**src/rtl/flag_select_ctrl_if.sv**
```systemverilog
// Button/config/index bundle between the pin front-end and the flag lookup stage.
// master drives buttons, count and frame timing; slave (the controller) returns the index.
interface flag_select_ctrl_if;
    logic       btn_reset;
    logic       btn_next;
    logic       btn_prev;
    logic       btn_load;
    logic [7:0] load_value;
    logic [7:0] count;
    logic       frame_start;
    logic       auto_en;
    logic [7:0] index;
    logic       index_changed;
    logic       busy;

    modport master (
        output btn_reset, btn_next, btn_prev, btn_load,
        output load_value, count, frame_start, auto_en,
        input  index, index_changed, busy
    );

    modport slave (
        input  btn_reset, btn_next, btn_prev, btn_load,
        input  load_value, count, frame_start, auto_en,
        output index, index_changed, busy
    );
endinterface

```
**src/rtl/flag_select_ctrl.sv**
```systemverilog
// Debounced flag-select controller: pending index updated by button presses, committed at frame start.
// Define AUTO_CYCLE_EN to add the automatic advance every AUTO_FRAMES frames while auto_en is high.
//
// state   | meaning
// IDLE    | accepting press pulses, clamping pend to the current flag count
// REDUCE  | reducing a loaded value modulo the flag count by repeated subtraction
module flag_select_ctrl #(
    parameter int DB_WIDTH    = 16,
    parameter int DB_LIMIT    = 65535,
    parameter int AUTO_FRAMES = 120
) (
    input logic               clk,
    input logic               rst_n,
    flag_select_ctrl_if.slave bus
);

    localparam logic [0:0] ST_IDLE   = 1'b0;
    localparam logic [0:0] ST_REDUCE = 1'b1;
    localparam logic [DB_WIDTH-1:0] DB_LAST = DB_WIDTH'(DB_LIMIT - 1);

    // bit order everywhere: 0 reset, 1 next, 2 prev, 3 load
    logic [3:0]          raw_btn;
    logic [3:0]          sync1_q, sync1_d;
    logic [3:0]          sync2_q, sync2_d;
    logic [3:0]          db_state_q, db_state_d;
    logic [DB_WIDTH-1:0] db_cnt_q [4];
    logic [DB_WIDTH-1:0] db_cnt_d [4];
    logic [3:0]          press;

    logic [0:0] state_q, state_d;
    logic [7:0] pend_q, pend_d;
    logic [7:0] work_q, work_d;
    logic [7:0] index_q, index_d;
    logic       changed_q, changed_d;
    logic       busy_q, busy_d;

    logic [7:0] ceff;
    logic [8:0] pend_inc;
    logic [7:0] pend_nxt;
    logic [7:0] pend_prv;
    logic       auto_pulse;

    assign raw_btn = {bus.btn_load, bus.btn_prev, bus.btn_next, bus.btn_reset};

    always_comb begin
        sync1_d    = raw_btn;
        sync2_d    = sync1_q;
        db_state_d = db_state_q;
        press      = '0;
        for (int i = 0; i < 4; i++) begin
            db_cnt_d[i] = '0;
            if (sync2_q[i] != db_state_q[i]) begin
                if (db_cnt_q[i] == DB_LAST) begin
                    db_state_d[i] = sync2_q[i];
                    press[i]      = sync2_q[i];
                end else begin
                    db_cnt_d[i] = db_cnt_q[i] + 1'b1;
                end
            end
        end
    end

    always_comb begin
        ceff     = (bus.count == 8'd0) ? 8'd1 : bus.count;
        pend_inc = {1'b0, pend_q} + 9'd1;
        pend_nxt = (pend_inc >= {1'b0, ceff}) ? 8'd0 : pend_inc[7:0];
        pend_prv = (pend_q == 8'd0) ? (ceff - 8'd1) : (pend_q - 8'd1);
    end

    always_comb begin
        state_d = state_q;
        pend_d  = pend_q;
        work_d  = work_q;
        case (state_q)
            ST_IDLE: begin
                if (press[0])        pend_d = 8'd0;
                else if (press[1])   pend_d = pend_nxt;
                else if (press[2])   pend_d = pend_prv;
                else if (press[3]) begin
                    work_d  = bus.load_value;
                    state_d = ST_REDUCE;
                end
                else if (auto_pulse) pend_d = pend_nxt;
                else if (pend_q >= ceff) pend_d = 8'd0;
            end
            default: begin
                if (work_q >= ceff) begin
                    work_d = work_q - ceff;
                end else begin
                    pend_d  = work_q;
                    state_d = ST_IDLE;
                end
            end
        endcase
        // commit samples pend before any same-cycle update
        index_d   = bus.frame_start ? pend_q : index_q;
        changed_d = bus.frame_start && (pend_q != index_q);
        busy_d    = (state_d == ST_REDUCE);
    end

`ifdef AUTO_CYCLE_EN
    localparam logic [8:0] AUTO_LIM = 9'(AUTO_FRAMES);
    logic [7:0] fcnt_q, fcnt_d;
    logic       auto_q, auto_d;

    always_comb begin
        fcnt_d = fcnt_q;
        auto_d = 1'b0;
        if (!bus.auto_en || (press != 4'd0)) begin
            fcnt_d = 8'd0;
        end else if (bus.frame_start && (state_q == ST_IDLE)) begin
            if (({1'b0, fcnt_q} + 9'd1) == AUTO_LIM) begin
                fcnt_d = 8'd0;
                auto_d = 1'b1;
            end else begin
                fcnt_d = fcnt_q + 8'd1;
            end
        end
    end

    always_ff @(posedge clk or negedge rst_n) begin
        if (!rst_n) begin
            fcnt_q <= 8'd0;
            auto_q <= 1'b0;
        end else begin
            fcnt_q <= fcnt_d;
            auto_q <= auto_d;
        end
    end

    assign auto_pulse = auto_q;
`else
    logic unused_auto_en;
    assign unused_auto_en = bus.auto_en;
    assign auto_pulse     = 1'b0;
`endif

    always_ff @(posedge clk or negedge rst_n) begin
        if (!rst_n) begin
            sync1_q    <= '0;
            sync2_q    <= '0;
            db_state_q <= '0;
            for (int i = 0; i < 4; i++) db_cnt_q[i] <= '0;
            state_q    <= ST_IDLE;
            pend_q     <= 8'd0;
            work_q     <= 8'd0;
            index_q    <= 8'd0;
            changed_q  <= 1'b0;
            busy_q     <= 1'b0;
        end else begin
            sync1_q    <= sync1_d;
            sync2_q    <= sync2_d;
            db_state_q <= db_state_d;
            for (int i = 0; i < 4; i++) db_cnt_q[i] <= db_cnt_d[i];
            state_q    <= state_d;
            pend_q     <= pend_d;
            work_q     <= work_d;
            index_q    <= index_d;
            changed_q  <= changed_d;
            busy_q     <= busy_d;
        end
    end

    assign bus.index         = index_q;
    assign bus.index_changed = changed_q;
    assign bus.busy          = busy_q;

endmodule

```
**src/flat_wrapper.sv**
```systemverilog
// flat-port wrapper written by rule: the top's interface ports become plain ports
module flag_select_ctrl_flat 
#(
    parameter int DB_WIDTH    = 16,
    parameter int DB_LIMIT    = 65535,
    parameter int AUTO_FRAMES = 120
)
  (clk, rst_n, bus_btn_reset, bus_btn_next, bus_btn_prev, bus_btn_load, bus_load_value, bus_count, bus_frame_start, bus_auto_en, bus_index, bus_index_changed, bus_busy);
  flag_select_ctrl_if bus_i ();
  input logic clk;
  input logic rst_n;
  input wire logic [$bits(bus_i.btn_reset)-1:0] bus_btn_reset;
  input wire logic [$bits(bus_i.btn_next)-1:0] bus_btn_next;
  input wire logic [$bits(bus_i.btn_prev)-1:0] bus_btn_prev;
  input wire logic [$bits(bus_i.btn_load)-1:0] bus_btn_load;
  input wire logic [$bits(bus_i.load_value)-1:0] bus_load_value;
  input wire logic [$bits(bus_i.count)-1:0] bus_count;
  input wire logic [$bits(bus_i.frame_start)-1:0] bus_frame_start;
  input wire logic [$bits(bus_i.auto_en)-1:0] bus_auto_en;
  output wire logic [$bits(bus_i.index)-1:0] bus_index;
  output wire logic [$bits(bus_i.index_changed)-1:0] bus_index_changed;
  output wire logic [$bits(bus_i.busy)-1:0] bus_busy;
  assign bus_i.btn_reset = bus_btn_reset;
  assign bus_i.btn_next = bus_btn_next;
  assign bus_i.btn_prev = bus_btn_prev;
  assign bus_i.btn_load = bus_btn_load;
  assign bus_i.load_value = bus_load_value;
  assign bus_i.count = bus_count;
  assign bus_i.frame_start = bus_frame_start;
  assign bus_i.auto_en = bus_auto_en;
  assign bus_index = bus_i.index;
  assign bus_index_changed = bus_i.index_changed;
  assign bus_busy = bus_i.busy;
  flag_select_ctrl #(.DB_WIDTH(DB_WIDTH), .DB_LIMIT(DB_LIMIT), .AUTO_FRAMES(AUTO_FRAMES)) u_core (.clk(clk), .rst_n(rst_n), .bus(bus_i));
endmodule
```
**config.mk**
```make
export PLATFORM = ihp-sg13g2
export DESIGN_NAME = flag_select_ctrl_flat
export DESIGN_NICKNAME = d
export VERILOG_FILES = /design/src/rtl/flag_select_ctrl_if.sv /design/src/rtl/flag_select_ctrl.sv /design/src/flat_wrapper.sv
export SDC_FILE = /design/constraint.sdc
export NUM_CORES = 1
export LEC_CHECK = 0
export ABC_AREA = 1
export ABC_CLOCK_PERIOD_IN_PS = 3300
export BUFFER_PORTS_ARGS = -buffer_cell sg13g2_buf_2
export CAP_MARGIN = 20
export CELL_PAD_IN_SITES_DETAIL_PLACEMENT = 1
export CELL_PAD_IN_SITES_GLOBAL_PLACEMENT = 2
export CORE_MARGIN = 20
export CORE_UTILIZATION = 42
export CTS_CLUSTER_SIZE = 6
export DETAILED_ROUTE_END_ITERATION = 10
export GPL_TIMING_DRIVEN = 0
export PLACE_DENSITY = 0.95
export RECOVER_POWER = 25
export SLEW_MARGIN = 20
export SYNTH_ARGS = -nofsm -noshare
export SYNTH_HDL_FRONTEND = slang
export SYNTH_SLANG_ARGS = --single-unit
export TNS_END_PERCENT = 1
```
**constraint.sdc**
```tcl
create_clock -name clk -period 3.3 [get_ports clk]
set_input_delay 0.165 -clock clk [delete_from_list [all_inputs] [get_ports clk]]
set_output_delay 0.165 -clock clk [all_outputs]
set_load 0.005 [all_outputs]
```
**ihp-sg13g2_excerpts/config.mk**
```make
# From ihp-sg13g2/config.mk (excerpt)
# The design's config.mk overrides what is set with ?=.
export DONT_USE_CELLS += \
sg13g2_lgcp_1 \
sg13g2_sighold \
sg13g2_slgcp_1 \
sg13g2_dfrbp_2
export CORE_MARGIN ?= 17.5
export PLACE_DENSITY ?= 0.65
export MIN_ROUTING_LAYER    ?= Metal2
export MAX_ROUTING_LAYER    ?= Metal5
```
**ihp-sg13g2_excerpts/tech.lef**
```lef
# From ihp-sg13g2/lef/sg13g2_tech.lef (excerpt)
LAYER Metal2
  TYPE ROUTING ;
  DIRECTION VERTICAL ;
  PITCH 0.48 ;
  WIDTH 0.20 ;
END Metal2
LAYER Metal3
  TYPE ROUTING ;
  DIRECTION HORIZONTAL ;
  PITCH 0.42 ;
  WIDTH 0.20 ;
END Metal3
LAYER Metal4
  TYPE ROUTING ;
  DIRECTION VERTICAL ;
  PITCH 0.48 ;
  WIDTH 0.20 ;
END Metal4
LAYER Metal5
  TYPE ROUTING ;
  DIRECTION HORIZONTAL ;
  PITCH 0.42 ;
  WIDTH 0.20 ;
END Metal5
# From ihp-sg13g2/lef/sg13g2_stdcell.lef (excerpt)
SITE CoreSite
  CLASS CORE ;
  SIZE 0.48 BY 3.78 ;
END CoreSite
```
**ihp-sg13g2_excerpts/setRC.tcl**
```tcl
# From ihp-sg13g2/setRC.tcl (excerpt)
# kohm/um and pF/um, for estimates until the routed wires are extracted.
set_layer_rc -layer Metal2 -resistance 2.53519E-03 -capacitance 1.69121E-04
set_layer_rc -layer Metal3 -resistance 1.54329E-03 -capacitance 1.82832E-04
set_layer_rc -layer Metal4 -resistance 6.31424E-04 -capacitance 1.66454E-04
set_layer_rc -layer Metal5 -resistance 6.84051E-04 -capacitance 8.57431E-05
set_wire_rc -signal -resistance 2.07259E-03 -capacitance 1.73072E-04
set_wire_rc -clock -resistance 2.48603E-03 -capacitance 1.44812E-04
```
**ihp-sg13g2_excerpts/cells.lib**
```liberty
/* Excerpt of the cell library that the flow read, with its values unchanged. It holds, for a
   selection of cell families, the type with the most instances after synthesis (run 1). It also
   covers part of the worst setup path after synthesis (run 1). Some of that path's arcs have their
   delay table, with only the index points near the path's slews and loads. Of an arc's conditions,
   only those that set its delay on the path are kept. Other cells, attributes and tables are
   omitted. */
/* ihp-sg13g2/lib/sg13g2_stdcell_typ_1p20V_25C.lib */
library (sg13g2_stdcell_typ_1p20V_25C) {
  delay_model : table_lookup;
  capacitive_load_unit (1,pf);
  leakage_power_unit : "1pW";
  time_unit : "1ns";
  voltage_unit : "1V";
  input_threshold_pct_fall : 50;
  input_threshold_pct_rise : 50;
  nom_temperature : 25;
  nom_voltage : 1.2;
  output_threshold_pct_fall : 50;
  output_threshold_pct_rise : 50;
  slew_lower_threshold_pct_fall : 20;
  slew_lower_threshold_pct_rise : 20;
  slew_upper_threshold_pct_fall : 80;
  slew_upper_threshold_pct_rise : 80;
  operating_conditions (sg13g2_stdcell_typ_1p20V_25C) {
    process : 1;
    temperature : 25;
    voltage : 1.2;
  }
  lu_table_template (TIMING_DELAY_7x7ds1) {
    variable_1 : input_net_transition;
    variable_2 : total_output_net_capacitance;
  }
  cell (sg13g2_a21oi_1) {
    area : 9.072;
    cell_leakage_power : 114.477;
    pin (Y) {
      direction : "output";
      function : "!((A1*A2)+B1)";
      max_capacitance : 0.3;
    }
    pin (A1) {
      direction : "input";
      capacitance : 0.00301392;
      rise_capacitance : 0.00298592;
      fall_capacitance : 0.00304192;
    }
    pin (A2) {
      direction : "input";
      capacitance : 0.00304949;
      rise_capacitance : 0.00309582;
      fall_capacitance : 0.00300316;
    }
    pin (B1) {
      direction : "input";
      capacitance : 0.00287829;
      rise_capacitance : 0.0029488;
      fall_capacitance : 0.00280779;
    }
  }
  cell (sg13g2_a22oi_1) {
    area : 10.8486;
    pin (Y) {
      direction : "output";
      function : "!((A1*A2)+(B1*B2))";
      max_capacitance : 0.3;
      timing () {
        related_pin : "B2";
        timing_sense : negative_unate;
        timing_type : combinational;
        when : "(A1 * !A2)";
        cell_rise (TIMING_DELAY_7x7ds1) {
          index_1 ("0.0186, 0.0966, 0.174");
          index_2 ("0.001, 0.0234");
          values ( \
            "0.0488768, 0.181292", \
            "0.0767183, 0.216653", \
            "0.0944001, 0.250369" \
          );
        }
      }
    }
    pin (A1) {
      direction : "input";
      capacitance : 0.00310361;
      rise_capacitance : 0.00308057;
      fall_capacitance : 0.00312665;
    }
    pin (A2) {
      direction : "input";
      capacitance : 0.00309569;
      rise_capacitance : 0.00314706;
      fall_capacitance : 0.00304433;
    }
    pin (B1) {
      direction : "input";
      capacitance : 0.00303787;
      rise_capacitance : 0.00317505;
      fall_capacitance : 0.0029007;
    }
    pin (B2) {
      direction : "input";
      capacitance : 0.00301539;
      rise_capacitance : 0.00307879;
      fall_capacitance : 0.002952;
    }
  }
  cell (sg13g2_buf_8) {
    area : 23.5872;
    pin (X) {
      direction : "output";
      function : "A";
      max_capacitance : 2.4;
      timing () {
        related_pin : "A";
        timing_sense : positive_unate;
        timing_type : combinational;
        cell_rise (TIMING_DELAY_7x7ds1) {
          index_1 ("0.0186, 0.0966");
          index_2 ("0.001, 0.1872");
          values ( \
            "0.0558704, 0.128711", \
            "0.0936785, 0.167695" \
          );
        }
      }
    }
    pin (A) {
      direction : "input";
      capacitance : 0.00856578;
      rise_capacitance : 0.00870885;
      fall_capacitance : 0.00842272;
    }
  }
  cell (sg13g2_dfrbpq_1) {
    area : 48.9888;
    cell_leakage_power : 510.516;
    pin (Q) {
      direction : "output";
      function : "IQ";
      max_capacitance : 0.3;
      timing () {
        related_pin : "CLK";
        timing_sense : non_unate;
        timing_type : rising_edge;
        cell_rise (TIMING_DELAY_7x7ds1) {
          index_1 ("0.0186, 0.0966");
          index_2 ("0.001, 0.0234");
          values ( \
            "0.156312, 0.221556", \
            "0.193883, 0.259702" \
          );
        }
      }
    }
    pin (CLK) {
      direction : "input";
      capacitance : 0.00276968;
      rise_capacitance : 0.00296935;
      fall_capacitance : 0.00253673;
    }
    pin (D) {
      direction : "input";
      capacitance : 0.00141962;
      rise_capacitance : 0.00140953;
      fall_capacitance : 0.00142972;
    }
    pin (RESET_B) {
      direction : "input";
      capacitance : 0.00508666;
      rise_capacitance : 0.00509659;
      fall_capacitance : 0.00507838;
    }
    ff (IQ,IQN) {
      clear : "RESET_B'";
      clocked_on : "CLK";
      next_state : "D";
    }
  }
  cell (sg13g2_inv_1) {
    area : 5.4432;
    cell_leakage_power : 63.0032;
    pin (Y) {
      direction : "output";
      function : "!(A)";
      max_capacitance : 0.3;
    }
    pin (A) {
      direction : "input";
      capacitance : 0.00286745;
      rise_capacitance : 0.0029192;
      fall_capacitance : 0.00281571;
    }
  }
  cell (sg13g2_inv_2) {
    area : 7.2576;
    pin (Y) {
      direction : "output";
      function : "!(A)";
      max_capacitance : 0.6;
      timing () {
        related_pin : "A";
        timing_sense : negative_unate;
        timing_type : combinational;
        cell_rise (TIMING_DELAY_7x7ds1) {
          index_1 ("0.0186, 0.0966, 0.174");
          index_2 ("0.001, 0.0468");
          values ( \
            "0.0178818, 0.0843021", \
            "0.0336635, 0.126716", \
            "0.0413265, 0.160105" \
          );
        }
      }
    }
    pin (A) {
      direction : "input";
      capacitance : 0.00567488;
      rise_capacitance : 0.0057764;
      fall_capacitance : 0.00557335;
    }
  }
  cell (sg13g2_nand2_1) {
    area : 7.2576;
    cell_leakage_power : 81.2456;
    pin (Y) {
      direction : "output";
      function : "!(A*B)";
      max_capacitance : 0.3;
    }
    pin (A) {
      direction : "input";
      capacitance : 0.00288593;
      rise_capacitance : 0.00292764;
      fall_capacitance : 0.00284422;
    }
    pin (B) {
      direction : "input";
      capacitance : 0.00297812;
      rise_capacitance : 0.00309603;
      fall_capacitance : 0.0028602;
    }
  }
  cell (sg13g2_nand2_2) {
    area : 10.8864;
    pin (Y) {
      direction : "output";
      function : "!(A*B)";
      max_capacitance : 0.6;
      timing () {
        related_pin : "B";
        timing_sense : negative_unate;
        timing_type : combinational;
        cell_fall (TIMING_DELAY_7x7ds1) {
          index_1 ("0.0966, 0.174, 0.3294");
          index_2 ("0.001, 0.0468");
          values ( \
            "0.0573555, 0.170153", \
            "0.0707263, 0.201703", \
            "0.0874377, 0.253501" \
          );
        }
      }
    }
    pin (A) {
      direction : "input";
      capacitance : 0.00559162;
      rise_capacitance : 0.00568422;
      fall_capacitance : 0.00549903;
    }
    pin (B) {
      direction : "input";
      capacitance : 0.00571313;
      rise_capacitance : 0.00595231;
      fall_capacitance : 0.00547395;
    }
  }
  cell (sg13g2_nor2_1) {
    area : 7.2576;
    cell_leakage_power : 82.9235;
    pin (Y) {
      direction : "output";
      function : "!(A+B)";
      max_capacitance : 0.3;
    }
    pin (A) {
      direction : "input";
      capacitance : 0.00304068;
      rise_capacitance : 0.00301218;
      fall_capacitance : 0.00306918;
    }
    pin (B) {
      direction : "input";
      capacitance : 0.00291906;
      rise_capacitance : 0.00299277;
      fall_capacitance : 0.00284534;
    }
  }
  cell (sg13g2_nor2_2) {
    area : 10.8864;
    pin (Y) {
      direction : "output";
      function : "!(A+B)";
      max_capacitance : 0.3;
      timing () {
        related_pin : "B";
        timing_sense : negative_unate;
        timing_type : combinational;
        cell_rise (TIMING_DELAY_7x7ds1) {
          index_1 ("0.0186, 0.0966");
          index_2 ("0.001, 0.0234, 0.039");
          values ( \
            "0.0310609, 0.0993172, 0.144975", \
            "0.0515849, 0.133242, 0.179925" \
          );
        }
      }
    }
    pin (A) {
      direction : "input";
      capacitance : 0.00580332;
      rise_capacitance : 0.0057576;
      fall_capacitance : 0.00584904;
    }
    pin (B) {
      direction : "input";
      capacitance : 0.00560432;
      rise_capacitance : 0.00575112;
      fall_capacitance : 0.00545751;
    }
  }
  cell (sg13g2_xnor2_1) {
    area : 14.5152;
    pin (Y) {
      direction : "output";
      function : "!(A^B)";
      max_capacitance : 0.3;
      timing () {
        related_pin : "B";
        timing_sense : positive_unate;
        timing_type : combinational;
        when : "A";
        cell_fall (TIMING_DELAY_7x7ds1) {
          index_1 ("0.0186, 0.0966, 0.174");
          index_2 ("0.001, 0.0234");
          values ( \
            "0.0719399, 0.16319", \
            "0.103958, 0.197621", \
            "0.124748, 0.219568" \
          );
        }
      }
    }
    pin (A) {
      direction : "input";
      capacitance : 0.00562179;
      rise_capacitance : 0.00565498;
      fall_capacitance : 0.0055886;
    }
    pin (B) {
      direction : "input";
      capacitance : 0.00508831;
      rise_capacitance : 0.00510961;
      fall_capacitance : 0.00506701;
    }
  }
}
```
# Word-level counts from Yosys, hierarchy flattened
# Cells that the tools add are included.
classes:
  add_sub_neg: 8
  eq_ne: 15
  n_mux: 38
  magnitude_cmp: 3
  n_reduce_logical: 11
ops:
  columns: ["operator", "count"]
  rows:
  - ["$mux 16", 8]
  - ["$mux 8", 16]
  - ["$add 16x1->16 const B", 4]
  - ["$eq 16x16->1 const B", 4]
  - ["$ge 8x8->1", 2]
  - ["$logic_not 8->1", 2]
  - ["$sub 8x1->8 const B", 2]
  - ["$mux 1", 14]
  - ["$ne 2x2->1 const B", 5]
  - ["$add 8x1->9 const B", 1]
  - ["$ge 9x8->1", 1]
  - ["$ne 8x8->1", 1]
  - ["$reduce_and 2->1", 4]
  - ["$sub 8x8->8", 1]
  - ["$ne 5x5->1 const B", 1]
  - ["$reduce_and 5->1", 1]
  - ["$reduce_bool 5->1", 1]
  - ["$ne 1x1->1", 4]
  - ["$reduce_and 3->1", 1]
  - ["$reduce_bool 2->1", 1]
  - ["$logic_and 1x1->1", 1]
totals:
  reg_bits: 102
  output_inout_bits: 10

# Logic depth before layout (Yosys ltp)
# Gate-level depths: netlist (run 1).
logic_depth:
  depth_word: 9
  ltp_mapped: 21
  depth_no_buf: 19

# Least setup slack after synthesis (run 1)
# No wires, ideal clock.
synth_timing:
  path_type: "reg-to-reg"
  from: "register u_core.pend_q[0]"
  to: "register u_core.pend_q[0]"
  setup_time_ns: 0.116
  path_slack_ns: 1.623
  t_arrival_ns: 1.562
  n_path_buf: 2
  path_stages_with_launch: 17
  cell_sequence: "dfrbpq_1 -> buf_16 -> nand2_2 -> nor2_2 -> nand3_1 -> inv_2 -> nand3_1 -> xnor2_1 -> a22oi_1 -> nand2_2 -> nand2_2 -> nand2_2 -> nand2_2 -> nor2b_2 -> buf_8 -> nand2_2 -> nand2_2"
synth_via:
  elab_chain_cells: 6
synth_rtl:
  columns: ["item", "line_no", "source"]
  rows:
  - ["from (decl)", "flag_select_ctrl.sv:31", "logic [7:0] pend_q, pend_d;"]
  - ["from (signal assigned)", "flag_select_ctrl.sv:156", "pend_q <= pend_d;"]
  - ["$add 8x1->9 (tied with other cells)", "flag_select_ctrl.sv:65", "pend_inc = {1'b0, pend_q} + 9'd1;"]
  - ["$ge 9x8->1 / $mux 8 (equally long branches)", "flag_select_ctrl.sv:66, flag_select_ctrl.sv:67", null]
  - ["$mux 8 (on tied branches)", "flag_select_ctrl.sv:66, flag_select_ctrl.sv:78", null]
  - ["$mux 8", "flag_select_ctrl.sv:77", "else if (press[1]) pend_d = pend_nxt;"]
  - ["$mux 8", "flag_select_ctrl.sv:76", "if (press[0]) pend_d = 8'd0;"]
  - ["$mux 8", "flag_select_ctrl.sv:74", "case (state_q)"]
# Several ways; a longest one is shown, not always the timed one.
# A chain may end at the register's enable or synchronous reset.

# Worst setup path after layout (run 1)
layout_timing:
  from: "register u_core.pend_q[0]"
  to: "register u_core.pend_q[1]"
# Same word-level chain as after synthesis.

# Cells and area after synthesis (run 1), for the excerpt's cell types
synth_cell_usage:
  columns: ["cell_type", "count", "area_um2"]
  rows:
  - ["nand2_1", 141, 1023.3]
  - ["nor2_1", 118, 856.4]
  - ["dfrbpq_1", 102, 4996.9]
  - ["inv_1", 92, 500.8]
  - ["a21oi_1", 34, 308.4]
  - ["nand2_2", 32, 348.4]
  - ["xnor2_1", 12, 174.2]
  - ["nor2_2", 3, 32.7]
  - ["buf_8", 2, 47.2]
  - ["a22oi_1", 2, 21.7]
  - ["inv_2", 2, 14.5]
  - ["types not in the excerpt (18)", 211, 2093.8]
  - ["total", 751, 10418.2]

# Worst setup path after synthesis (run 1), arc by arc
# No wires, ideal clock.
synth_launch:
  path_type: "reg-to-reg"
  launch_clk_at_ns: 0.0000
synth_arcs:
  columns: ["cell_type", "pins", "edge_in_out", "in_slew_ns", "load_pF", "cell_delay_ns"]
  rows:
  - ["dfrbpq_1", "CLK to Q", "rise to rise", 0.0000, 0.0173, 0.1948]
  - ["buf_16", "A to X", "rise to rise", 0.0798, 0.0266, 0.0907]
  - ["nand2_2", "A to Y", "rise to fall", 0.0235, 0.0105, 0.0503]
  - ["nor2_2", "B to Y", "fall to rise", 0.0504, 0.0140, 0.0820]
  - ["nand3_1", "A to Y", "rise to fall", 0.0792, 0.0164, 0.1635]
  - ["inv_2", "A to Y", "fall to rise", 0.1606, 0.0058, 0.0521]
  - ["nand3_1", "A to Y", "rise to fall", 0.0431, 0.0137, 0.1311]
  - ["xnor2_1", "B to Y", "fall to fall", 0.1387, 0.0089, 0.1484]
  - ["a22oi_1", "B2 to Y", "fall to rise", 0.0743, 0.0091, 0.1184]
  - ["nand2_2", "B to Y", "rise to fall", 0.1154, 0.0282, 0.1303]
  - ["nand2_2", "A to Y", "fall to rise", 0.1013, 0.0057, 0.0489]
  - ["nand2_2", "A to Y", "rise to fall", 0.0380, 0.0055, 0.0434]
  - ["nand2_2", "A to Y", "fall to rise", 0.0326, 0.0058, 0.0312]
  - ["nor2b_2", "B_N to Y", "rise to rise", 0.0336, 0.0087, 0.1087]
  - ["buf_8", "A to X", "rise to rise", 0.0738, 0.0455, 0.1002]
  - ["nand2_2", "A to Y", "rise to fall", 0.0381, 0.0055, 0.0434]
  - ["nand2_2", "A to Y", "fall to rise", 0.0326, 0.0014, 0.0244]
synth_capture:
  t_arrival_ns: 1.5618
  required_ns: 3.1844
  path_slack_ns: 1.6225

==> run_results.csv, run 1 <==
group,metric,value,unit
setup_path,cp.arrival,2.30,ns
final_layout,area_growth_syn_to_layout,12.7,%
timing,drv_fanout,1,
detailed_routing,drt-vias-per-instance,5.94,
global_routing,track_usage,7.29,%
final_layout,antennaDiodeCount,0,
status,outcome,"complete, but fails checks",
synthesis,synth.distinct_cells,29,
timing,rsz0062_at_grt,"false",
timing,skew,0.00946,ns
detailed_routing,drc,0,
power_and_ir_drop,leakagePower,723,nW
timing,slew_headroom,88.6,%
place,dp_hpwl,16.0,mm
floorplan,io_pins,34,
place,pre_cts_ws,1.06,ns
synthesis,synth_largest_area_cell,"dfrbpq_1",
cts,clk_latency,0.30,ns
timing,setup_viol,0,
detailed_routing,drt_wl_total,20.6,mm
global_routing,gr-total-overflow,0,
setup_path,critPathTopFamily,"simple AND/OR/NAND/NOR gates",
cts,clock_sinks,102,
timing,fin_crit,2.12,ns
cts,cts_buffers,17,
detailed_routing,ant_nets,0,
run,cap_violations,0,
setup_path,cpMostUsedCell,"nand2_2",
global_routing,antenna_found_initial,0,
floorplan,row_count,40,
setup_path,crit_type,"reg -> reg",
power_and_ir_drop,internal_power,2.59,mW
synthesis,synthCells,751,
synthesis,syn_area,0.0104,sq mm
power_and_ir_drop,power.switching,0.605,mW
hold_path,hold_class,"in -> reg",
detailed_routing,dr.pass1.iters,4,
cts,clock_path_buffers,2,
timing,worstMarginPinSlew,0.285,ns
global_routing,grt_max_degree,17,
floorplan,coreArea,0.0237,sq mm
cts,cts_max_level,4,
power_and_ir_drop,pwr-share-clk,35.0,%
setup_path,path_buf_inv,4,
final_layout,drive_above_1_share,10.9,%
place,port_buffers,29,
detailed_routing,vias,4974,
detailed_routing,route.metal3.wl,8.52,mm
synthesis,synth-seq-cells,102,
detailed_routing,route.metal4.wl,252,um
synthesis,ys_seq_area_share,48.0,%
synthesis,yosys.area.top_type_share,48.0,%
setup_path,cpPeakStageDelay,0.22,ns
floorplan,die_x,197,um
detailed_routing,highest_layer,"Metal4",
power_and_ir_drop,power_frac_comb,9.5,%
synthesis,synth_nets,775,
power_and_ir_drop,p_seq_share,55.4,%
global_routing,grt_pass1_vias,5381,
synthesis,synth.avg_cell_area,13.9,sq um
power_and_ir_drop,swShare,18.9,%
floorplan,dieArea,0.0390,sq mm
timing,fin_crit_sh,64.2,%
synthesis,ys_warn_count,1,
final_layout,nFillCells,1682,
setup_path,cp-end-kind,"register",
detailed_routing,drtIter0Drc,181,
setup_path,cpMaxStageDelayCell,"nand3_1",
synthesis,ys_top_cells_by_area,"dfrbpq_1, nand2_1, nor2_1, nor3_1, inv_1",
final_layout,fin_area,0.0117,sq mm
power_and_ir_drop,max-vdd-ir-drop,0.00636,V
place,gp_congestion,0.477,
detailed_routing,wl_metal2,11.8,mm
cts,cts_resized,0,
timing,setup_slack,1.18,ns
detailed_routing,wl_per_cell,24.5,um
setup_path,start_kind,"register",
floorplan,fp.dieH,197,um
setup_path,crit_fanout,8,
timing,setup_tns,0,ns
timing,fmax,472,MHz
timing,slew_violations,0,
place,placed_cell_area,0.0109,sq mm
cts,cts_root_buffer,"buf_8",
power_and_ir_drop,p_per_area,272,mW/mm^2
setup_path,crit_chain,"buf_16 > nand2_2 > nor2_2 > nand3_1 > inv_2 > nand3_1 > xnor2_1 > a22oi_1 > nand2_2 > buf_1 > nand2_2 > nand2_2 > nand2_2 > nand3_1 > buf_4 > nand2_2 > nand2_2",
global_routing,grt_first_pass_wirelength,33.8,mm
setup_path,worstPathRequired,3.48,ns
cts,clk_pin_slew,0.03,ns
final_layout,fin_nets,854,
floorplan,initial_core_util,43.9,%
power_and_ir_drop,total_power,3.20,mW
timing,hold_viol,0,
status,violations,"max-fanout violations",
floorplan,tap_cells,0,
cts,tritoncts,"done",
-- through the flow --
step                hold slack (ns)  utilization [%]  cells
global route                 0.0871             49.5    838
floorplan                     0.184                -    751
CTS                          0.0741             49.5    838
global placement              0.189             45.0    780
detailed placement            0.188             45.8    807
finish                       0.0919             49.5    838
-- sequential cells by signal, summed over array words and instances, names as in the netlist --
signal / count
u_core.db_cnt_q: 64
u_core.pend_q: 8
u_core.state_q: 1
u_core.sync2_q: 4
u_core.bus.index_changed: 1
u_core.db_state_q: 4
u_core.work_q: 8
u_core.bus.index: 8
u_core.sync1_q: 4
-- power by group through the flow --
| stage | clock [mW] | sequential (mW) | combinational, mW |
|---|---|---|---|
| floorplan | 0 | 1.78 | 0.205 |
| global placement | 0 | 1.79 | 0.278 |
| detailed placement | 0 | 1.79 | 0.300 |
| CTS | 1.14 | 1.77 | 0.304 |
| global route | 1.19 | 1.78 | 0.338 |
| finish | 1.12 | 1.77 | 0.305 |
-- logic make-up (layout without fill, tap and decap cells) --
logic type / count (synthesis) / after routing / synth area share (%)
AO/OA/AOI/OAI: 62 / 62 / 5.66
XOR/XNOR: 19 / 19 / 2.65
buffers and inverters: 112 / 199 / 7.23
flip-flops: 102 / 102 / 48.0
AND/OR/NAND/NOR: 456 / 456 / 36.5
-- cell usage after synthesis (all sizes together) --
cell / count
nor3: 69
nor4: 9
nor2: 121
nand3: 32
and4: 1
a21o: 2
a21oi: 34
buf: 18
and3: 1
a22oi: 2
nor2b: 19
xnor2: 12
nand3b: 4
xor2: 7
o21ai: 21
nand2: 173
nand4: 16
inv: 94
dfrbpq: 102
a221oi: 3
and2: 3
nand2b: 8
-- worst paths after layout --
check	startpoint	end	slack [ns]	cells past startpoint
min	bus_load_value[0]	u_core.work_q[0]	0.09	3
max	u_core.pend_q[0]	u_core.pend_q[1]	1.18	17
min in group asynchronous	rst_n	u_core.pend_q[4]	0.28	2
max reg2reg	u_core.pend_q[0]	u_core.pend_q[1]	1.18	17
max in group asynchronous	rst_n	u_core.db_cnt_q[48]	2.45	4
min reg2reg	u_core.sync1_q[3]	u_core.sync2_q[3]	0.19	0
-- what timing repair did --
item / 4_1_cts / 5_1_grt
hold buffers: 4 / 0
hold endpoints to repair: 4 / 0
setup buffers: 0 / 0
-- cells in the final DEF, fill, tap and decap left out --
master         Yosys  routed
nand2_1          141     141
nor2_1           118     118
inv_1             92     102
dfrbpq_1         102     102
nor3_1            69      69
buf_1             10      38
a21oi_1           34      34
nand3_1           32      32
nand2_2           32      32
buf_2              0      28
o21ai_1           21      21
nor2b_1           18      18
buf_16             1      17
nand4_1           16      16
xnor2_1           12      12
nor4_1             9       9
nand2b_1           8       8
xor2_1             7       7
buf_4              5       5
nand3b_1           4       4
dlygate4sd3_1      0       4
buf_8              2       3
a221oi_1           3       3
and2_1             3       3
nor2_2             3       3
inv_2              2       2
a22oi_1            2       2
a21o_1             2       2
and4_1             1       1
and3_1             1       1
nor2b_2            1       1
-- layout make-up --
cell class / instances / area, sq um / area share [%]
buffer: 18 / 238 / 2.02
clock buffer: 17 / 749 / 6.38
clock inverter: 10 / 54.4 / 0.463
inverter: 94 / 515 / 4.39
multi-input combinational: 537 / 4670 / 39.7
sequential: 102 / 5000 / 42.5
timing repair buffer: 60 / 523 / 4.45
-- routing by layer --
metal	GRT usage, %	vias to the layer above
Metal5	0	-
Metal4	0	0
Metal3	11.2	53
Metal2	18.8	2244
Metal1	-	2677
-- tightest hold or removal path: cells and delay by family --
| family | cells | cell delay (ns) |
|---|---|---|
| AOI/OAI and AO/OA | 2 | 0.13 |
| buffers and inverters | 1 | 0.06 |
No activity file was read; power rests on OpenSTA's default activity.
==> inputs of run 2 (changes only) <==
--- a/config.mk
+++ b/config.mk
@@ -6,17 +6,17 @@
 export NUM_CORES = 1
 export LEC_CHECK = 0
 export ABC_AREA = 1
-export ABC_CLOCK_PERIOD_IN_PS = 3300
+export ABC_CLOCK_PERIOD_IN_PS = 1850
 export BUFFER_PORTS_ARGS = -buffer_cell sg13g2_buf_2
 export CAP_MARGIN = 20
 export CELL_PAD_IN_SITES_DETAIL_PLACEMENT = 1
 export CELL_PAD_IN_SITES_GLOBAL_PLACEMENT = 2
 export CORE_MARGIN = 20
-export CORE_UTILIZATION = 42
+export CORE_UTILIZATION = 35
 export CTS_CLUSTER_SIZE = 6
 export DETAILED_ROUTE_END_ITERATION = 10
 export GPL_TIMING_DRIVEN = 0
-export PLACE_DENSITY = 0.95
+export PLACE_DENSITY = 0.87
 export RECOVER_POWER = 25
 export SLEW_MARGIN = 20
 export SYNTH_ARGS = -nofsm -noshare
==> constraint.sdc (replaced) <==
create_clock -name clk -period 1.85 [get_ports clk]
set_input_delay 0.0925 -clock clk [delete_from_list [all_inputs] [get_ports clk]]
set_output_delay 0.0925 -clock clk [all_outputs]
set_load 0.005 [all_outputs]
==> run_results.csv, run 2 (synthesized netlist as in run 1, its figures left out) <==
group,metric,value,unit
timing,setup_slack,0.00676,ns
timing,rsz0062_at_grt,"true",
timing,fmax,543,MHz
timing,hold_viol,0,
detailed_routing,drt-vias-per-instance,5.80,
floorplan,die_x,213,um
floorplan,initial_core_util,36.4,%
timing,setup_viol,0,
detailed_routing,dr.pass1.iters,5,
floorplan,fp.dieH,213,um
setup_path,cpMaxStageDelayCell,"dfrbpq_2",
power_and_ir_drop,leakagePower,1010,nW
floorplan,dieArea,0.0452,sq mm
final_layout,drive_above_1_share,12.4,%
timing,fin_crit,1.84,ns
status,outcome,"complete, but fails checks",
power_and_ir_drop,max-vdd-ir-drop,0.0161,V
final_layout,final_cell_mix,"nand2_1, nor2_1, inv_1",
power_and_ir_drop,internal_power,4.65,mW
timing,slew_violations,0,
setup_path,cpMostUsedCell,"nand2_1",
cts,cts_root_buffer,"buf_8",
setup_path,cp.arrival,2.03,ns
setup_path,worstReg2RegStart,"u_core.pend_q[0]",
timing,drv_fanout,1,
status,violations,"max-fanout violations",
setup_path,ff2ff_setup_slack,0.007,ns
setup_path,cpPeakStageDelay,0.22,ns
final_layout,antennaDiodeCount,0,
floorplan,io_pins,34,
timing,skew,0.00872,ns
final_layout,postLayoutCoreUtil,42.0,%
hold_path,hp-start,"bus_load_value[6]",
hold_path,hold_end,"u_core.work_q[6]",
setup_path,cp-end-kind,"register",
global_routing,antenna_found_initial,0,
place,pre_cts_ws,-0.296,ns
detailed_routing,drt_wl_total,20.8,mm
power_and_ir_drop,power_frac_comb,10.2,%
power_and_ir_drop,swShare,19.0,%
setup_path,reg2regPathDepth,22,
floorplan,tap_cells,0,
cts,cts_buffers,17,
hold_path,whs_path_depth,5,
final_layout,regMostFlops,"u_core.db_cnt_q",
floorplan,coreArea,0.0287,sq mm
floorplan,row_count,44,
detailed_routing,drc,0,
power_and_ir_drop,p_per_area,476,mW/mm^2
cts,clk_latency,0.31,ns
global_routing,grt_max_degree,17,
timing,whs,0.0422,ns
power_and_ir_drop,total_power,5.74,mW
cts,clk_pin_slew,0.03,ns
detailed_routing,ant_nets,0,
detailed_routing,drtIter0Drc,153,
setup_path,crit_type,"reg -> reg",
power_and_ir_drop,pwr-share-clk,34.8,%
run,cap_violations,0,
power_and_ir_drop,p_seq_share,55.0,%
global_routing,grt_pass1_vias,5333,
place,gp_congestion,0.480,
setup_path,worstPathRequired,2.04,ns
timing,slew_headroom,89.3,%
final_layout,stdcell_count,868,
power_and_ir_drop,power.switching,1.09,mW
final_layout,final_common_cell,"nand2_1",
global_routing,gr-total-overflow,0,
timing,worstMarginPinSlew,0.268,ns
cts,cts_max_level,4,
detailed_routing,vias,5036,
global_routing,grt_first_pass_wirelength,33.2,mm
place,placed_cells,807,
cts,clock_path_buffers,2,
setup_path,crit_fanout,6,
detailed_routing,wl_per_cell,23.9,um
place,port_buffers,29,
hold_path,hold_class,"in -> reg",
global_routing,track_usage,6.29,%
place,dp_hpwl,15.4,mm
cts,tritoncts,"done",
setup_path,crit_chain,"nand2_2 > nor2_2 > nand3_1 > buf_4 > buf_1 > nand2_1 > nand2_1 > nand2_1 > nand2_1 > nor2_1 > nand2_1 > nand2_1 > nand2_1 > nand2_2 > buf_8 > buf_4 > nand3_1 > nand2_1 > nand2_1 > nand2_1 > nand2_2 > nand2_2",
final_layout,nFillCells,2071,
final_layout,largest_register_ffs,64,
final_layout,area_growth_syn_to_layout,15.7,%
cts,clock_sinks,102,
timing,fin_crit_sh,99.6,%
setup_path,start_kind,"register",
setup_path,rr_endpoint,"u_core.pend_q[3]",
final_layout,fin_nets,884,
run 2: layout make-up:
| cell class | count | area (sq um) | share of cell area (%) |
|---|---|---|---|
| Inverter | 94 | 521 | 4.32 |
| Clock buffer | 17 | 749 | 6.22 |
| Timing Repair Buffer | 91 | 818 | 6.79 |
| Sequential cell | 102 | 5000 | 41.5 |
| Buffer | 17 | 201 | 1.67 |
| Multi-Input combinational cell | 537 | 4700 | 39.0 |
| Clock inverter | 10 | 54.4 | 0.452 |
run 2: worst max path at each step:
stage / start / to / slack [ns]
global placement: u_core.pend_q[2] / u_core.pend_q[3] / -0.17
CTS: u_core.pend_q[0] / u_core.pend_q[7] / -0.01
global route: u_core.pend_q[0] / u_core.pend_q[7] / -0.15
detailed placement: u_core.db_cnt_q[36] / u_core.work_q[3] / -0.30
floorplan: u_core.pend_q[0] / u_core.pend_q[0] / 0.17
finish: u_core.pend_q[0] / u_core.pend_q[3] / 0.007
run 2: metal layers:
layer   routed length [um]  global-route usage, %  part of all wire, %
Metal2               11400                   15.4                   55
Metal3                9160                   10.3                   44
Metal4                 228                 0.0296                  1.1
Metal5                   0                      0                    0
run 2: repair_timing:
action / in CTS / in global routing
setup buffers: 15 / 14
hold buffers: 7 / 0
gates cloned: 0 / 0
endpoints found under the hold margin: 7 / 0
gates resized for setup: 12 / 9
endpoints found under the setup margin: 16 / 15
pin swaps: 10 / 9
run 2: per-stage QoR:
step | setup TNS, ns | instance area [sq um]
after global routing | -1.07 | 12000
after floorplan | 0 | 10400
after CTS | -0.0138 | 12000
final | 0 | 12000
after detailed placement | -3.85 | 10900
after global placement | -1.98 | 10700
run 2: worst max-delay path, delay by kind of cell (launching register included):
kind | cells | cell delay [ns]
simple gates | 18 | 1.13
flops | 1 | 0.22
buf+inv | 4 | 0.38
run 2: power by group through the flow:
stage / registers [mW] / clock network (mW) / logic [mW]
floorplan: 3.17 / 0 / 0.365
global placement: 3.19 / 0 / 0.505
detailed placement: 3.19 / 0 / 0.532
CTS: 3.16 / 2.04 / 0.561
global route: 3.17 / 2.11 / 0.657
finish: 3.16 / 2.00 / 0.585
==> inputs of run 3 (changes only) <==
--- a/config.mk
+++ b/config.mk
@@ -18,6 +18,7 @@
 export GPL_TIMING_DRIVEN = 0
 export PLACE_DENSITY = 0.87
 export RECOVER_POWER = 25
+export SETUP_SLACK_MARGIN = 0.5
 export SLEW_MARGIN = 20
 export SYNTH_ARGS = -nofsm -noshare
 export SYNTH_HDL_FRONTEND = slang
==> run_results.csv, run 3 (synthesized netlist as in run 1, its figures left out) <==
group,metric,value,unit
power_and_ir_drop,p_per_area,469,mW/mm^2
place,gp_congestion,0.477,
setup_path,worstPathRequired,2.03,ns
setup_path,cpMaxStageDelayCell,"dfrbpq_2",
timing,skew,0.00791,ns
floorplan,initial_core_util,36.4,%
final_layout,stdcell_count,855,
detailed_routing,wl_per_cell,23.5,um
global_routing,grt_pass1_vias,5329,
final_layout,final_cell_mix,"nand2_1, nor2_1, inv_1",
timing,setup_tns,0,ns
final_layout,seqCellArea,0.00501,sq mm
final_layout,antennaDiodeCount,0,
timing,fin_crit_sh,97.9,%
place,placed_cell_area,0.0109,sq mm
setup_path,cp.arrival,1.99,ns
floorplan,io_pins,34,
setup_path,start_kind,"register",
run,cap_violations,0,
timing,rsz0062_at_grt,"true",
cts,clock_sinks,102,
global_routing,antenna_found_initial,0,
cts,tritoncts,"done",
setup_path,crit_chain,"buf_16 > nand2_2 > nor2_2 > nand3_1 > buf_4 > inv_4 > nand3_1 > xnor2_1 > a22oi_1 > nand2_2 > buf_8 > nand2_2 > nand2_2 > nand2_2 > nand3_1 > buf_8 > nand2_2 > nand2_2",
cts,clk_latency,0.30,ns
global_routing,gr-total-overflow,0,
timing,whs,0.0237,ns
setup_path,cpPeakStageDelay,0.20,ns
setup_path,cpMostUsedCell,"nand2_2",
detailed_routing,drt-vias-per-instance,5.75,
power_and_ir_drop,leakagePower,1010,nW
timing,hold_viol,0,
cts,clk_pin_slew,0.03,ns
place,dp_hpwl,15.4,mm
final_layout,largest_register_ffs,64,
floorplan,die_x,213,um
final_layout,drive_above_1_share,18.5,%
detailed_routing,drc,0,
final_layout,area_growth_syn_to_layout,16.9,%
hold_path,hold_class,"in -> reg",
power_and_ir_drop,max-vdd-ir-drop,0.0167,V
detailed_routing,route.metal3.wl,8.80,mm
floorplan,dieArea,0.0452,sq mm
detailed_routing,ant_nets,0,
setup_path,crit_fanout,8,
timing,slew_violations,0,
final_layout,fin_area,0.0122,sq mm
cts,cts_root_buffer,"buf_8",
timing,slew_headroom,89.9,%
place,pre_cts_ws,-0.300,ns
detailed_routing,drtIter0Drc,145,
final_layout,nFillCells,2050,
detailed_routing,dr.pass1.iters,4,
timing,fin_crit,1.81,ns
detailed_routing,route.metal4.wl,257,um
final_layout,regMostFlops,"u_core.db_cnt_q",
floorplan,fp.dieH,213,um
final_layout,final_common_cell,"nand2_1",
status,outcome,"complete, but fails checks",
cts,cts_buffers,17,
floorplan,coreArea,0.0287,sq mm
setup_path,cp-end-kind,"register",
timing,setup_slack,0.0393,ns
cts,clock_path_buffers,2,
detailed_routing,vias,4912,
setup_path,crit_type,"reg -> reg",
floorplan,row_count,44,
global_routing,grt_max_degree,17,
place,port_buffers,29,
place,placed_cells,807,
final_layout,fin_nets,871,
cts,cts_max_level,4,
detailed_routing,wl_metal2,11.1,mm
status,violations,"max-fanout violations",
detailed_routing,drt_wl_total,20.1,mm
timing,setup_viol,0,
timing,drv_fanout,1,
floorplan,tap_cells,0,
timing,worstMarginPinSlew,0.252,ns
global_routing,grt_first_pass_wirelength,32.5,mm
timing,fmax,552,MHz
global_routing,track_usage,6.12,%
final_layout,multi_input_comb_area,0.00489,sq mm
-- run 3: timing repair --
action,CTS,global route
setup buffers,13,4
gates resized for setup,15,57
setup endpoints to repair,59,69
pin swaps,12,19
hold endpoints to repair,4,0
hold buffers,4,0
-- run 3: through the flow --
step           power, mW  util [%]
6_report            5.71      42.5
2_1_floorplan       3.53         -
5_1_grt             5.89      42.5
3_3_place_gp        3.70      37.3
3_5_place_dp        3.72      38.0
4_1_cts             5.73      41.6
-- run 3: power breakdown --
part | switching [mW] | internal (mW)
logic | 0.337 | 0.232
clock network | 0.662 | 1.31
registers | 0.0634 | 3.10
-- run 3: final timing paths --
kind | startpoint | endpoint | slack [ns] | cells past startpoint
hold reg to reg | u_core.sync1_q[0] | u_core.sync2_q[0] | 0.19 | 0
setup reg to reg | u_core.pend_q[0] | u_core.pend_q[0] | 0.04 | 18
max in group asynchronous | rst_n | u_core.db_cnt_q[12] | 0.97 | 5
min in group asynchronous | rst_n | u_core.pend_q[5] | 0.22 | 2
hold / removal | bus_load_value[4] | u_core.work_q[4] | 0.02 | 3
setup / recovery | u_core.pend_q[0] | u_core.pend_q[0] | 0.04 | 18
-- run 3: critical path: cells and delay by family, from the launching register on --
family	cells	cell delay [ns]
xor+xnor	1	0.17
compound gates	1	0.15
buf+inv	5	0.44
flops	1	0.20
simple gates	11	0.74
-- run 3: area by class of cell --
| class | count | area share, % |
|---|---|---|
| buffer | 18 | 2.04 |
| sequential | 102 | 41.1 |
| clock buffer | 17 | 6.15 |
| timing repair buffer | 77 | 5.79 |
| multi-input combinational | 537 | 40.1 |
| inverter | 94 | 4.29 |
| clock inverter | 10 | 0.447 |
-- run 3: per-layer routing --
| metal | vias up | share of wire [%] | global-route usage, % |
|---|---|---|---|
| Metal1 | 2695 | - | - |
| Metal2 | 2179 | 55 | 14.9 |
| Metal3 | 38 | 44 | 10.1 |
| Metal4 | 0 | 1.3 | 0.0296 |
| Metal5 | - | 0 | 0 |
